## src/rtl/rvsteel_bus_copy_engine.sv

```systemverilog
// rvsteel_bus_copy_engine
// Block copy initiator for the RISC-V Steel core IO bus. It copies one 32-bit word
// at a time: read from src, write to dst, step both by 4, repeat until the count
// runs out or an abort has been seen.
//
// Optional feature macro: RVSTEEL_COPY_TIMEOUT_EN
//   defined   -> a response watchdog of TIMEOUT_CYCLES cycles drops a stuck
//                request, sets the sticky error flag and finishes the transfer.
//   undefined -> no watchdog; error is tied low and the engine waits forever.
//
// state | meaning
// IDLE  | waiting for start; no requests on the bus
// READ  | read_request held at src until read_response
// WRITE | write_request held at dst with the buffered word until write_response
// DONE  | one-cycle done pulse with busy still high, then back to IDLE

module rvsteel_bus_copy_engine #(
  parameter int LENGTH_WIDTH   = 16,
  parameter int TIMEOUT_CYCLES = 256
) (
  input  logic                    clock,
  input  logic                    reset_n,
  input  logic                    start,
  input  logic                    abort,
  input  logic [31:0]             src_address,
  input  logic [31:0]             dst_address,
  input  logic [LENGTH_WIDTH-1:0] word_count,
  output logic                    busy,
  output logic                    done,
  output logic                    error,
  output logic [LENGTH_WIDTH-1:0] words_done,
  output logic [31:0]             rw_address,
  input  logic [31:0]             read_data,
  output logic                    read_request,
  input  logic                    read_response,
  output logic [31:0]             write_data,
  output logic [3:0]              write_strobe,
  output logic                    write_request,
  input  logic                    write_response
);

  typedef enum logic [1:0] {
    IDLE  = 2'd0,
    READ  = 2'd1,
    WRITE = 2'd2,
    DONE  = 2'd3
  } state_t;

  localparam logic [LENGTH_WIDTH-1:0] ONE_WORD   = LENGTH_WIDTH'(1);
  localparam logic [31:0]             WORD_STEP  = 32'd4;
  localparam logic [31:0]             ALIGN_MASK = 32'hFFFF_FFFC;

  state_t                  state_q, state_d;
  logic [31:0]             src_q, src_d;
  logic [31:0]             dst_q, dst_d;
  logic [LENGTH_WIDTH-1:0] count_q, count_d;
  logic [LENGTH_WIDTH-1:0] words_done_q, words_done_d;
  logic                    abort_seen_q, abort_seen_d;
  logic [31:0]             rw_address_q, rw_address_d;
  logic [31:0]             write_data_q, write_data_d;
  logic                    read_request_q, read_request_d;
  logic                    write_request_q, write_request_d;
  logic [3:0]              write_strobe_q, write_strobe_d;
  logic                    busy_q, busy_d;
  logic                    done_q, done_d;

  logic                    last_word;
  logic                    stop_after_write;

`ifdef RVSTEEL_COPY_TIMEOUT_EN
  localparam int                TIMER_W    = $clog2(TIMEOUT_CYCLES + 1);
  localparam logic [TIMER_W-1:0] TIMER_LAST = TIMER_W'(TIMEOUT_CYCLES - 1);

  logic [TIMER_W-1:0] timer_q, timer_d;
  logic               error_q, error_d;
  logic               timer_expired;
`else
  logic               unused_timeout_cfg;
`endif

  // The write now completing is the final one, either by count or by a pending abort.
  // abort is folded in directly so a pulse landing on the response cycle still counts.
  always_comb begin
    last_word        = ((words_done_q + ONE_WORD) == count_q);
    stop_after_write = last_word | abort_seen_q | abort;
  end

`ifdef RVSTEEL_COPY_TIMEOUT_EN
  // Watchdog terminal count: this cycle is the TIMEOUT_CYCLES-th without a response.
  always_comb begin
    timer_expired = (timer_q == TIMER_LAST);
  end
`endif

  // Next-state and registered-output computation; every output is a flop.
  always_comb begin
    state_d         = state_q;
    src_d           = src_q;
    dst_d           = dst_q;
    count_d         = count_q;
    words_done_d    = words_done_q;
    abort_seen_d    = abort_seen_q;
    rw_address_d    = rw_address_q;
    write_data_d    = write_data_q;
    read_request_d  = read_request_q;
    write_request_d = write_request_q;
    write_strobe_d  = write_strobe_q;
    busy_d          = busy_q;
    done_d          = 1'b0;
`ifdef RVSTEEL_COPY_TIMEOUT_EN
    timer_d         = timer_q;
    error_d         = error_q;
`endif

    unique case (state_q)
      IDLE: begin
        if (start) begin
          src_d        = src_address & ALIGN_MASK;
          dst_d        = dst_address & ALIGN_MASK;
          count_d      = word_count;
          words_done_d = '0;
          abort_seen_d = 1'b0;
          busy_d       = 1'b1;
`ifdef RVSTEEL_COPY_TIMEOUT_EN
          error_d      = 1'b0;
          timer_d      = '0;
`endif
          if (word_count != '0) begin
            state_d        = READ;
            rw_address_d   = src_address & ALIGN_MASK;
            read_request_d = 1'b1;
          end else begin
            state_d = DONE;
            done_d  = 1'b1;
          end
        end
      end

      READ: begin
        abort_seen_d = abort_seen_q | abort;
        if (read_response) begin
          write_data_d    = read_data;
          read_request_d  = 1'b0;
          write_request_d = 1'b1;
          rw_address_d    = dst_q;
          write_strobe_d  = 4'b1111;
          state_d         = WRITE;
`ifdef RVSTEEL_COPY_TIMEOUT_EN
          timer_d         = '0;
`endif
        end
`ifdef RVSTEEL_COPY_TIMEOUT_EN
        else if (timer_expired) begin
          read_request_d = 1'b0;
          error_d        = 1'b1;
          state_d        = DONE;
          done_d         = 1'b1;
        end else begin
          timer_d = timer_q + TIMER_W'(1);
        end
`endif
      end

      WRITE: begin
        abort_seen_d = abort_seen_q | abort;
        if (write_response) begin
          words_done_d    = words_done_q + ONE_WORD;
          src_d           = src_q + WORD_STEP;
          dst_d           = dst_q + WORD_STEP;
          write_request_d = 1'b0;
          write_strobe_d  = 4'b0000;
          if (stop_after_write) begin
            state_d = DONE;
            done_d  = 1'b1;
          end else begin
            state_d        = READ;
            rw_address_d   = src_q + WORD_STEP;
            read_request_d = 1'b1;
`ifdef RVSTEEL_COPY_TIMEOUT_EN
            timer_d        = '0;
`endif
          end
        end
`ifdef RVSTEEL_COPY_TIMEOUT_EN
        else if (timer_expired) begin
          write_request_d = 1'b0;
          write_strobe_d  = 4'b0000;
          error_d         = 1'b1;
          state_d         = DONE;
          done_d          = 1'b1;
        end else begin
          timer_d = timer_q + TIMER_W'(1);
        end
`endif
      end

      DONE: begin
        state_d = IDLE;
        busy_d  = 1'b0;
      end

      default: begin
        state_d = IDLE;
      end
    endcase
  end

  // State and output registers; reset clears every output immediately.
  always_ff @(posedge clock or negedge reset_n) begin
    if (!reset_n) begin
      state_q         <= IDLE;
      src_q           <= '0;
      dst_q           <= '0;
      count_q         <= '0;
      words_done_q    <= '0;
      abort_seen_q    <= 1'b0;
      rw_address_q    <= '0;
      write_data_q    <= '0;
      read_request_q  <= 1'b0;
      write_request_q <= 1'b0;
      write_strobe_q  <= '0;
      busy_q          <= 1'b0;
      done_q          <= 1'b0;
    end else begin
      state_q         <= state_d;
      src_q           <= src_d;
      dst_q           <= dst_d;
      count_q         <= count_d;
      words_done_q    <= words_done_d;
      abort_seen_q    <= abort_seen_d;
      rw_address_q    <= rw_address_d;
      write_data_q    <= write_data_d;
      read_request_q  <= read_request_d;
      write_request_q <= write_request_d;
      write_strobe_q  <= write_strobe_d;
      busy_q          <= busy_d;
      done_q          <= done_d;
    end
  end

`ifdef RVSTEEL_COPY_TIMEOUT_EN
  // Watchdog counter and sticky error flag.
  always_ff @(posedge clock or negedge reset_n) begin
    if (!reset_n) begin
      timer_q <= '0;
      error_q <= 1'b0;
    end else begin
      timer_q <= timer_d;
      error_q <= error_d;
    end
  end

  assign error = error_q;
`else
  assign unused_timeout_cfg = (TIMEOUT_CYCLES != 0);
  assign error              = 1'b0;
`endif

  assign busy          = busy_q;
  assign done          = done_q;
  assign words_done    = words_done_q;
  assign rw_address    = rw_address_q;
  assign read_request  = read_request_q;
  assign write_request = write_request_q;
  assign write_data    = write_data_q;
  assign write_strobe  = write_strobe_q;

endmodule
```

## config.mk

```make
export PLATFORM = asap7
export DESIGN_NAME = rvsteel_bus_copy_engine
export DESIGN_NICKNAME = d
export VERILOG_FILES = /design/src/rtl/rvsteel_bus_copy_engine.sv
export SDC_FILE = /design/constraint.sdc
export NUM_CORES = 1
export LEC_CHECK = 0
export ABC_AREA = 1
export BUFFER_PORTS_ARGS = -buffer_cell BUFx2_ASAP7_75t_R
export CAP_MARGIN = 20
export CELL_PAD_IN_SITES_DETAIL_PLACEMENT = 1
export CELL_PAD_IN_SITES_GLOBAL_PLACEMENT = 2
export CORE_ASPECT_RATIO = 1.25
export CORE_MARGIN = 1
export CORE_UTILIZATION = 40
export CORNER = TC
export CTS_CLUSTER_DIAMETER = 20
export DETAILED_ROUTE_END_ITERATION = 12
export PLACE_DENSITY_LB_ADDON = 0.1
export SLEW_MARGIN = 20
export SYNTH_ARGS = -nofsm -noshare
export SYNTH_HDL_FRONTEND = slang
export SYNTH_SLANG_ARGS = --single-unit
```

## constraint.sdc

```tcl
# times in ps, capacitances in fF
create_clock -name clock -period 772 [get_ports clock]
set_input_delay 115.8 -clock clock [delete_from_list [all_inputs] [get_ports clock]]
set_output_delay 115.8 -clock clock [all_outputs]
set_load 10 [all_outputs]
```

# After elaboration in Yosys (flattened, before gate mapping)
# Cells that the tools add are included.
dict set report word_totals {
  register_bits 171
  output_inout_bits 89
}
dict set report classes {
  addsub 3
  n_eq_ne 9
  n_mux 42
  n_bitwise 3
  reduce_logical 16
}
# operator count
set op_table {}
lappend op_table {{2-to-1 mux 32 bit} 9}
lappend op_table {{case mux 32 bit (2 select lines)} 2}
lappend op_table {{case mux 32 bit (3 select lines)} 1}
lappend op_table {{adder 32 x 3 -> 32 bit, second input constant} 2}
lappend op_table {{2-to-1 mux 16 bit} 2}
lappend op_table {{case mux 16 bit (2 select lines)} 1}
lappend op_table {{adder 16 x 1 -> 16 bit, second input constant} 1}
lappend op_table {{equality test 16 bit} 1}
lappend op_table {{nonzero test 16 bit} 1}
lappend op_table {{2-to-1 mux 1 bit} 13}
lappend op_table {{2-to-1 mux 2 bit} 5}
lappend op_table {{!= test 2 bit, second input constant} 5}
lappend op_table {{AND reduction 3 bit} 3}
lappend op_table {{2-to-1 mux 4 bit} 2}
lappend op_table {{case mux 1 bit (2 select lines)} 4}
lappend op_table {{case mux 2 bit (4 select lines)} 1}
lappend op_table {{case mux 4 bit (2 select lines)} 1}
lappend op_table {{AND reduction 2 bit} 4}
lappend op_table {{nonzero test 2 bit} 4}
lappend op_table {{AND reduction 6 bit} 1}
lappend op_table {{equality test 2 bit, second input constant} 2}
lappend op_table {{bitwise OR 1 bit} 3}
lappend op_table {{case mux 1 bit (3 select lines)} 1}
lappend op_table {{nonzero test 3 bit} 1}
lappend op_table {{other kinds (3)} 3}

# Logic depth before layout (Yosys ltp)
# Gate-level depths: netlist of run 1.
dict set report depth {
  depth_word 7
  ltp_mapped 16
}

# Worst setup path before layout of run 1
# Ideal clock, no wire load.
dict set report synth_timing {
  kind {register to register}
  from {register words_done_q[13] (netlist: words_done[13])}
  to {register rw_address_q[12] (netlist: rw_address[12])}
  setup_ps 22.8
  arrival_ps 404.2
  required_time_ps 749.2
  setup_slack_ps 345.0
  path_stages_with_launch 14
  n_path_buf 1
  period_less_slack_ps 427.0
  path_cell_list {DFFASRHQNx1 -> INVx1 -> AND3x1 -> INVx1 -> OAI21x1 -> AOI21x1 -> NOR2x1 -> NAND2x1 -> NOR2x1 -> AOI21x1 -> OAI21x1 -> BUFx6f -> NAND2x1 -> NAND2x2}
}
dict set report synth_between {
  elab_chain_cells 6
}
# element line_no
set synth_rtl {}
lappend synth_rtl {{start, declared} 57} ;# logic [LENGTH_WIDTH-1:0] words_done_q, words_done_d;
lappend synth_rtl {{start signal, assigned} 229} ;# words_done_q <= words_done_d;
lappend synth_rtl {{adder 16 x 1 -> 16 bit} 84} ;# last_word = ((words_done_q + ONE_WORD) == count_q);
lappend synth_rtl {{equality test 16 bit} 84}
lappend synth_rtl {{bitwise OR 1 bit (2 in a row)} 85} ;# stop_after_write = last_word | abort_seen_q | abort;
lappend synth_rtl {{!= test 2 bit (no line)} --}
lappend synth_rtl {{AND reduction 6 bit (no line)} --}
lappend synth_rtl {{end signal, assigned} 231} ;# rw_address_q <= rw_address_d;
lappend synth_rtl {{end, declared} 59} ;# logic [31:0] rw_address_q, rw_address_d;
# No other way between the ends.
# A chain may end at the register's enable or synchronous reset.

# Final worst setup path of run 1
dict set report layout_timing {
  from {register words_done_q[0] (netlist: words_done[0])}
  to {register rw_address_q[31] (netlist: rw_address[31])}
}
# Same word-level chain as after synthesis.

==> results of run 1 <==
-- cell families after synthesis --
kind of cell,Yosys count
AND/OR/NAND/NOR,446
AO/OA/AOI/OAI,332
buffers and inverters,259
flip-flops,162
XOR/XNOR,13
other,2
-- cell usage after synthesis (all sizes together) --
library cell / instances / area (sq um)
OR2: 6 / 0.5249
NOR2: 143 / 12.86
INV: 199 / 8.748
XNOR2: 2 / 0.3208
AND4: 6 / 0.6124
AO221: 8 / 1.166
NAND3: 20 / 3.208
OA21: 33 / 3.368
NAND2: 187 / 19.10
XOR2: 11 / 1.793
OR3: 12 / 1.050
DFFASRHQN: 162 / 61.41
AND5: 2 / 0.2333
OAI22: 2 / 0.2916
OAI21: 50 / 5.832
OA211: 2 / 0.2333
TIELO: 1 / 0.04374
BUF: 60 / 4.884
AOI22: 35 / 5.103
AOI211: 1 / 0.1750
OA22: 14 / 2.041
AND2: 28 / 2.449
AO22: 12 / 1.575
TIEHI: 1 / 0.04374
AO21: 110 / 9.623
NOR3: 11 / 1.764
AND3: 28 / 2.449
AOI21: 44 / 5.132
OR4: 3 / 0.3062
AO32: 21 / 2.449
-- power by group through the flow --
stage | clock network [W] | logic (W) | registers, W
after CTS | 0.000287 | 0.00117 | 0.000504
final | 0.000281 | 0.00116 | 0.000503
after detailed placement | 0 | 0.00117 | 0.000508
after global placement | 0 | 0.00116 | 0.000506
after global routing | 0.000294 | 0.00122 | 0.000511
after floorplan | 0 | 0.00103 | 0.000493
-- critical path: stages (launching register included) --
cell and delay (ps):
DFFASRHQNx1 94, NOR2x2 46, NAND2x2 42, NOR2x2 29, NAND2x2 25, NOR2x2 18, INVx1 18, NAND3x1 13
NAND2x1 16, NAND2x1 13, NOR2x1 16, AOI21x1 14, OAI21x1 65, BUFx3 80, NAND2x1 21, NAND2x1 18
-- worst max-delay path by stage --
stage                         startpoint        endpoint  cells past startpoint  slack [ps]
after detailed placement   words_done[0]  rw_address[17]                     15         190
after floorplan           words_done[13]  rw_address[12]                     13         345
final                      words_done[0]  rw_address[31]                     15         196
after CTS                  words_done[0]  rw_address[17]                     15         188
after global routing       words_done[0]  rw_address[31]                     15         164
after global placement     words_done[0]  rw_address[17]                     15         194
-- cells in the final DEF, fill, tap and decap left out, drive strengths merged, types with 8 or more instances in the layout --
master / instances
TIEHI: 162
NAND3: 20
BUF: 234
AO22: 12
DFFASRHQN: 162
AND2: 28
OR3: 12
NOR2: 143
OAI21: 50
NAND2: 187
INV: 209
NOR3: 11
AO221: 8
AOI22: 35
AO32: 21
AOI21: 44
OA22: 14
OA21: 33
XOR2: 11
AND3: 28
AO21: 110
-- through the flow --
stage	instance area [sq um]	power (W)	setup slack [ps]	utilization (%)	hold slack, ps
after floorplan	165.8	0.001519	345.0	-	56.03
after global placement	181.5	0.001663	193.8	46.15	57.89
after detailed placement	181.8	0.001678	189.6	46.22	58.54
after CTS	188.7	0.001963	187.5	47.97	50.71
after global routing	188.7	0.002028	164.4	47.97	51.53
final	188.7	0.001947	195.7	47.97	52.19
-- routing by layer --
| metal | share of wire [%] | GRT usage, % |
|---|---|---|
| M7 | 0 | 0 |
| M6 | 0 | 0 |
| M5 | 2.2 | 2.264 |
| M4 | 7.0 | 2.268 |
| M3 | 52 | 20.99 |
| M2 | 39 | 21.55 |
-- flip-flops by register name, indices dropped and copies added (netlist names) --
name	cells
write_strobe	1
read_request	1
count_q	16
busy	1
write_data	32
done	1
abort_seen_q	1
src_q	30
state_q	2
words_done	16
dst_q	30
rw_address	31
-- layout make-up --
cell class / count / area [sq um]
flip-flops and latches: 162 / 61.41
inverters: 199 / 8.792
tie cells: 163 / 7.130
multi-input cells: 791 / 83.66
well taps: 164 / 4.782
clock buffers: 21 / 5.905
fillers: 2749 / 204.7
clock inverters: 10 / 0.9477
repair buffers: 213 / 16.04
==> results.cfg, run 1 <==
[yosys]
yosysWarnings = 1
synthAdderAreaFrac_pct = 0
ys_types = 37
synth-xor-area-share_pct = 1.331
synth_simple_gate_area_share_pct = 28.06
synthesis.area_sq_um = 158.8
ys_seq_area_share_pct = 38.67
synth_compound_area_share_pct = 23.29
yosys_register_bits = 162
synth_comb_area_leader = simple AND/OR/NAND/NOR gates
syn_avg_cell_area_sq_um = 0.1308
syn_inst = 1214

[setup_path]
r2r-end = rw_address[31]
end_kind = flip-flop
regToRegStartpoint = words_done[0]
critPathRequiredTime_ps = 830
r2r_setup_slack_ps = 196
crit_fanout = 19
r2r_cells = 15
crit_type = reg -> reg
worstPathArrival_ps = 634
start_kind = flip-flop

[timing]
final.min_clock_period_ps = 576.3
worst_slew_pin_slew_ps = 236.6
drv_slew = 0
grt_setup_unrepaired = false
tns_ps = 0
hold_viol_final = 0
fin_skew_ps = 7.245
slew_headroom_pct = 26.07
post-route-period-util_pct = 74.65
max_freq_mhz = 1735
setup_viol = 0

[route]
antenna_left = 0
finalWirelength_microns = 3803
drt-initial-drc-count = 201
drc = 0
wl_m3_microns = 1961
wl_m2_microns = 1490
wire_per_inst_microns = 2.207
firstDrtPassIters = 4
viasPerCell = 6.616
route.m4.wl_microns = 265
vias = 11400

[clock_tree]
post-cts-setup-buffers = 0
cts_sinks = 162
clk_pin_slew_ps = 14
cts-root-buf = BUFx8
cts_resized = 0
cts_tree = built
clk_path_buf_depth = 2
clk_latency_ps = 80
htreeDepth = 4
cts_hold_buf = 0
cts-buffers-inserted = 17

[pwr]
swShare_pct = 49.21
power_frac_clock_pct = 14.4
power_leakage_nw = 123.2
cell_internal_pwr_w = 0.0009888
powerDensity_nw_per_um2 = 10320
ir_worst_vdd_mv = 2.867
seq_power_share_pct = 25.8
p_switching_w = 0.0009581
pwr-share-comb_pct = 59.7

[place]
place.gp.congestion = 0.5561
port_buffers = 201
hpwl_microns = 2872
place_inst = 1692

[global_routing]
grt_max_degree = 83
track_usage_pct = 9.708
grt.overflow.total = 0
grt_pass1_wl_microns = 5898
grt_pass1_vias = 11160

[floorplan]
die_x_microns = 19.82
die_h_microns = 24.28
rows = 82
dieArea_sq_um = 481.1
initial_core_util_pct = 40.37
io_pins = 207
coreArea_sq_um = 393.3

[hold_path]
hp-class = in -> async

[run]
cap_violations = 0

[finish]
drive_above_1_share_pct = 25.40
synthToLayoutAreaGrowth_pct = 18.81
n_antenna_cell = 0
finish.net_count = 1665
final_cells = 1723

[outcome]
run_status = finished, final reports clean
Power figures use the tool's default switching activity.
==> run 2, diff against run 1 <==
- CORE_UTILIZATION: 40 -> 38
- clock period: 772 -> 540 ps (I/O delays scaled with it)
==> run 2 against run 1 <==
Against the previous run:
- combinational power grew 44%
- fmax grew 20%
- worst setup slack lost 140 ps
- cell area rose by 0.77%
- register-to-register slack worse by 140 ps
- clock-buffer cell count unchanged
- critical endpoint is now rw_address[30]
- largest cell class unchanged
==> results.cfg, run 2 (synthesis results as in run 1) <==
[global_routing]
grt_pass1_vias = 11090
track_usage_pct = 9.392
grt_max_degree = 76
grt_pass1_wl_microns = 5975
grt.overflow.total = 0

[setup_path]
regToRegStartpoint = words_done[1]
critPathRequiredTime_ps = 598
crit_type = reg -> reg
cp_slowest_stage_delay_ps = 90
worstPathCellList = NOR2x2 > NAND2x2 > NOR2x2 > NAND2x2 > NAND2x1 > XOR2x2 > NOR3x1 > NAND2x1 > OAI21x1 > AOI21x1 > BUFx6f > NAND2x1 > NAND2x2
crit_start = words_done[1]
worstPathArrival_ps = 539
slowest_stage = DFFASRHQNx1
start_kind = flip-flop
crit_fanout = 31
end_kind = flip-flop

[route]
drt-initial-drc-count = 204
finalWirelength_microns = 3867
antenna_left = 0
firstDrtPassIters = 3
viasPerCell = 6.580
vias = 11400
drc = 0
wire_per_inst_microns = 2.231

[pwr]
p_switching_w = 0.001380
power_frac_clock_pct = 15.0
powerDensity_nw_per_um2 = 14770
cell_internal_pwr_w = 0.001427
p_total_w = 0.002807
pwr-share-comb_pct = 59.5
swShare_pct = 49.16
power_leakage_nw = 125.1
seq_power_share_pct = 25.5
ir_worst_vdd_mv = 4.553

[timing]
final.min_clock_period_ps = 480.8
post-route-period-util_pct = 89.03
drv_slew = 0
fin_skew_ps = 7.399
max_freq_mhz = 2080
tns_ps = 0
hold_viol_final = 0
worst_slew_pin_slew_ps = 223.4
grt_setup_unrepaired = false
slew_headroom_pct = 30.19
setup_viol = 0

[clock_tree]
htreeDepth = 4
cts_tree = built
cts_hold_buf = 0
cts_sinks = 162
clk_latency_ps = 82
post-cts-setup-buffers = 0
cts-root-buf = BUFx8
cts_resized = 0
clk_path_buf_depth = 2
cts-buffers-inserted = 17
clk_pin_slew_ps = 16

[outcome]
run_status = finished, final reports clean

[finish]
n_antenna_cell = 0
mostFrequentLayoutCell = BUFx2
drive_above_1_share_pct = 25.69
final_cell_mix = BUFx2 (200), INVx1 (194), DFFASRHQNx1 (162), TIEHIx1 (162), NAND2x1 (140)
synthToLayoutAreaGrowth_pct = 19.72
finish.net_count = 1670
fin_area_sq_um = 190.1
largest_reg_flops = 32

[place]
place.gp.congestion = 0.5663
hpwl_microns = 2930
placed_cell_area_sq_um = 182.7
port_buffers = 201

[hold_path]
hp-class = in -> async

[floorplan]
rows = 84
coreArea_sq_um = 414.0
die_h_microns = 24.85
initial_core_util_pct = 38.36
dieArea_sq_um = 504.1
io_pins = 207
die_x_microns = 20.28

[run]
cap_violations = 0
run 2: worst paths after layout:
path | end | slack, ps | cells after the start
max | rw_address[30] | 59 | 13
min | count_q[14] | 9 | 1
max reg2reg | rw_address[30] | 59 | 13
min reg2reg | dst_q[11] | 57 | 1
max in group asynchronous | rw_address[11] | 371 | 2
min in group clock | count_q[15] | 21 | 2
run 2: power groups by stage:
stage               combinational, W  clock (W)  sequential, W
finish                       0.00167   0.000422       0.000716
global route                 0.00176   0.000441       0.000728
CTS                          0.00169   0.000430       0.000717
detailed placement           0.00168          0       0.000723
global placement             0.00167          0       0.000722
floorplan                    0.00147          0       0.000704
run 2: critical path: cells and delay by family (launching register included):
kind            cells  cell delay (ps)
simple gates        9              236
compound gates      2               35
xor+xnor            1               37
buf+inv             1               38
flops               1               90
run 2: final cells by class:
cell class	count	area (sq um)
timing repair buffer	218	16.77
tap	168	4.899
tie	163	7.130
sequential	162	61.41
inverter	199	8.792
clock inverter	11	1.327
clock buffer	21	6.124
fill	2804	223.8
multi-input combinational	791	83.66
run 2: metal layers:
metal	track usage (%)	routed length, microns	part of all wire (%)	up-vias
M1	-	-	-	4453
M2	20.62	1513	39	6425
M3	19.82	1946	50	440
M4	3.165	319	8.2	85
M5	2.022	88	2.3	0
M6	0	0	0	0
M7	0	0	0	-
run 2: per-stage QoR:
step / util [%] / setup WS (ps) / instances / hold WS, ps
floorplan: - / 113.0 / 1375 / 56.03
global placement: 44.13 / 66.96 / 1701 / 58.00
detailed placement: 44.13 / 62.28 / 1701 / 58.23
CTS: 45.92 / 58.37 / 1733 / 16.97
global route: 45.92 / 32.45 / 1733 / 10.07
finish: 45.92 / 59.24 / 1733 / 8.590
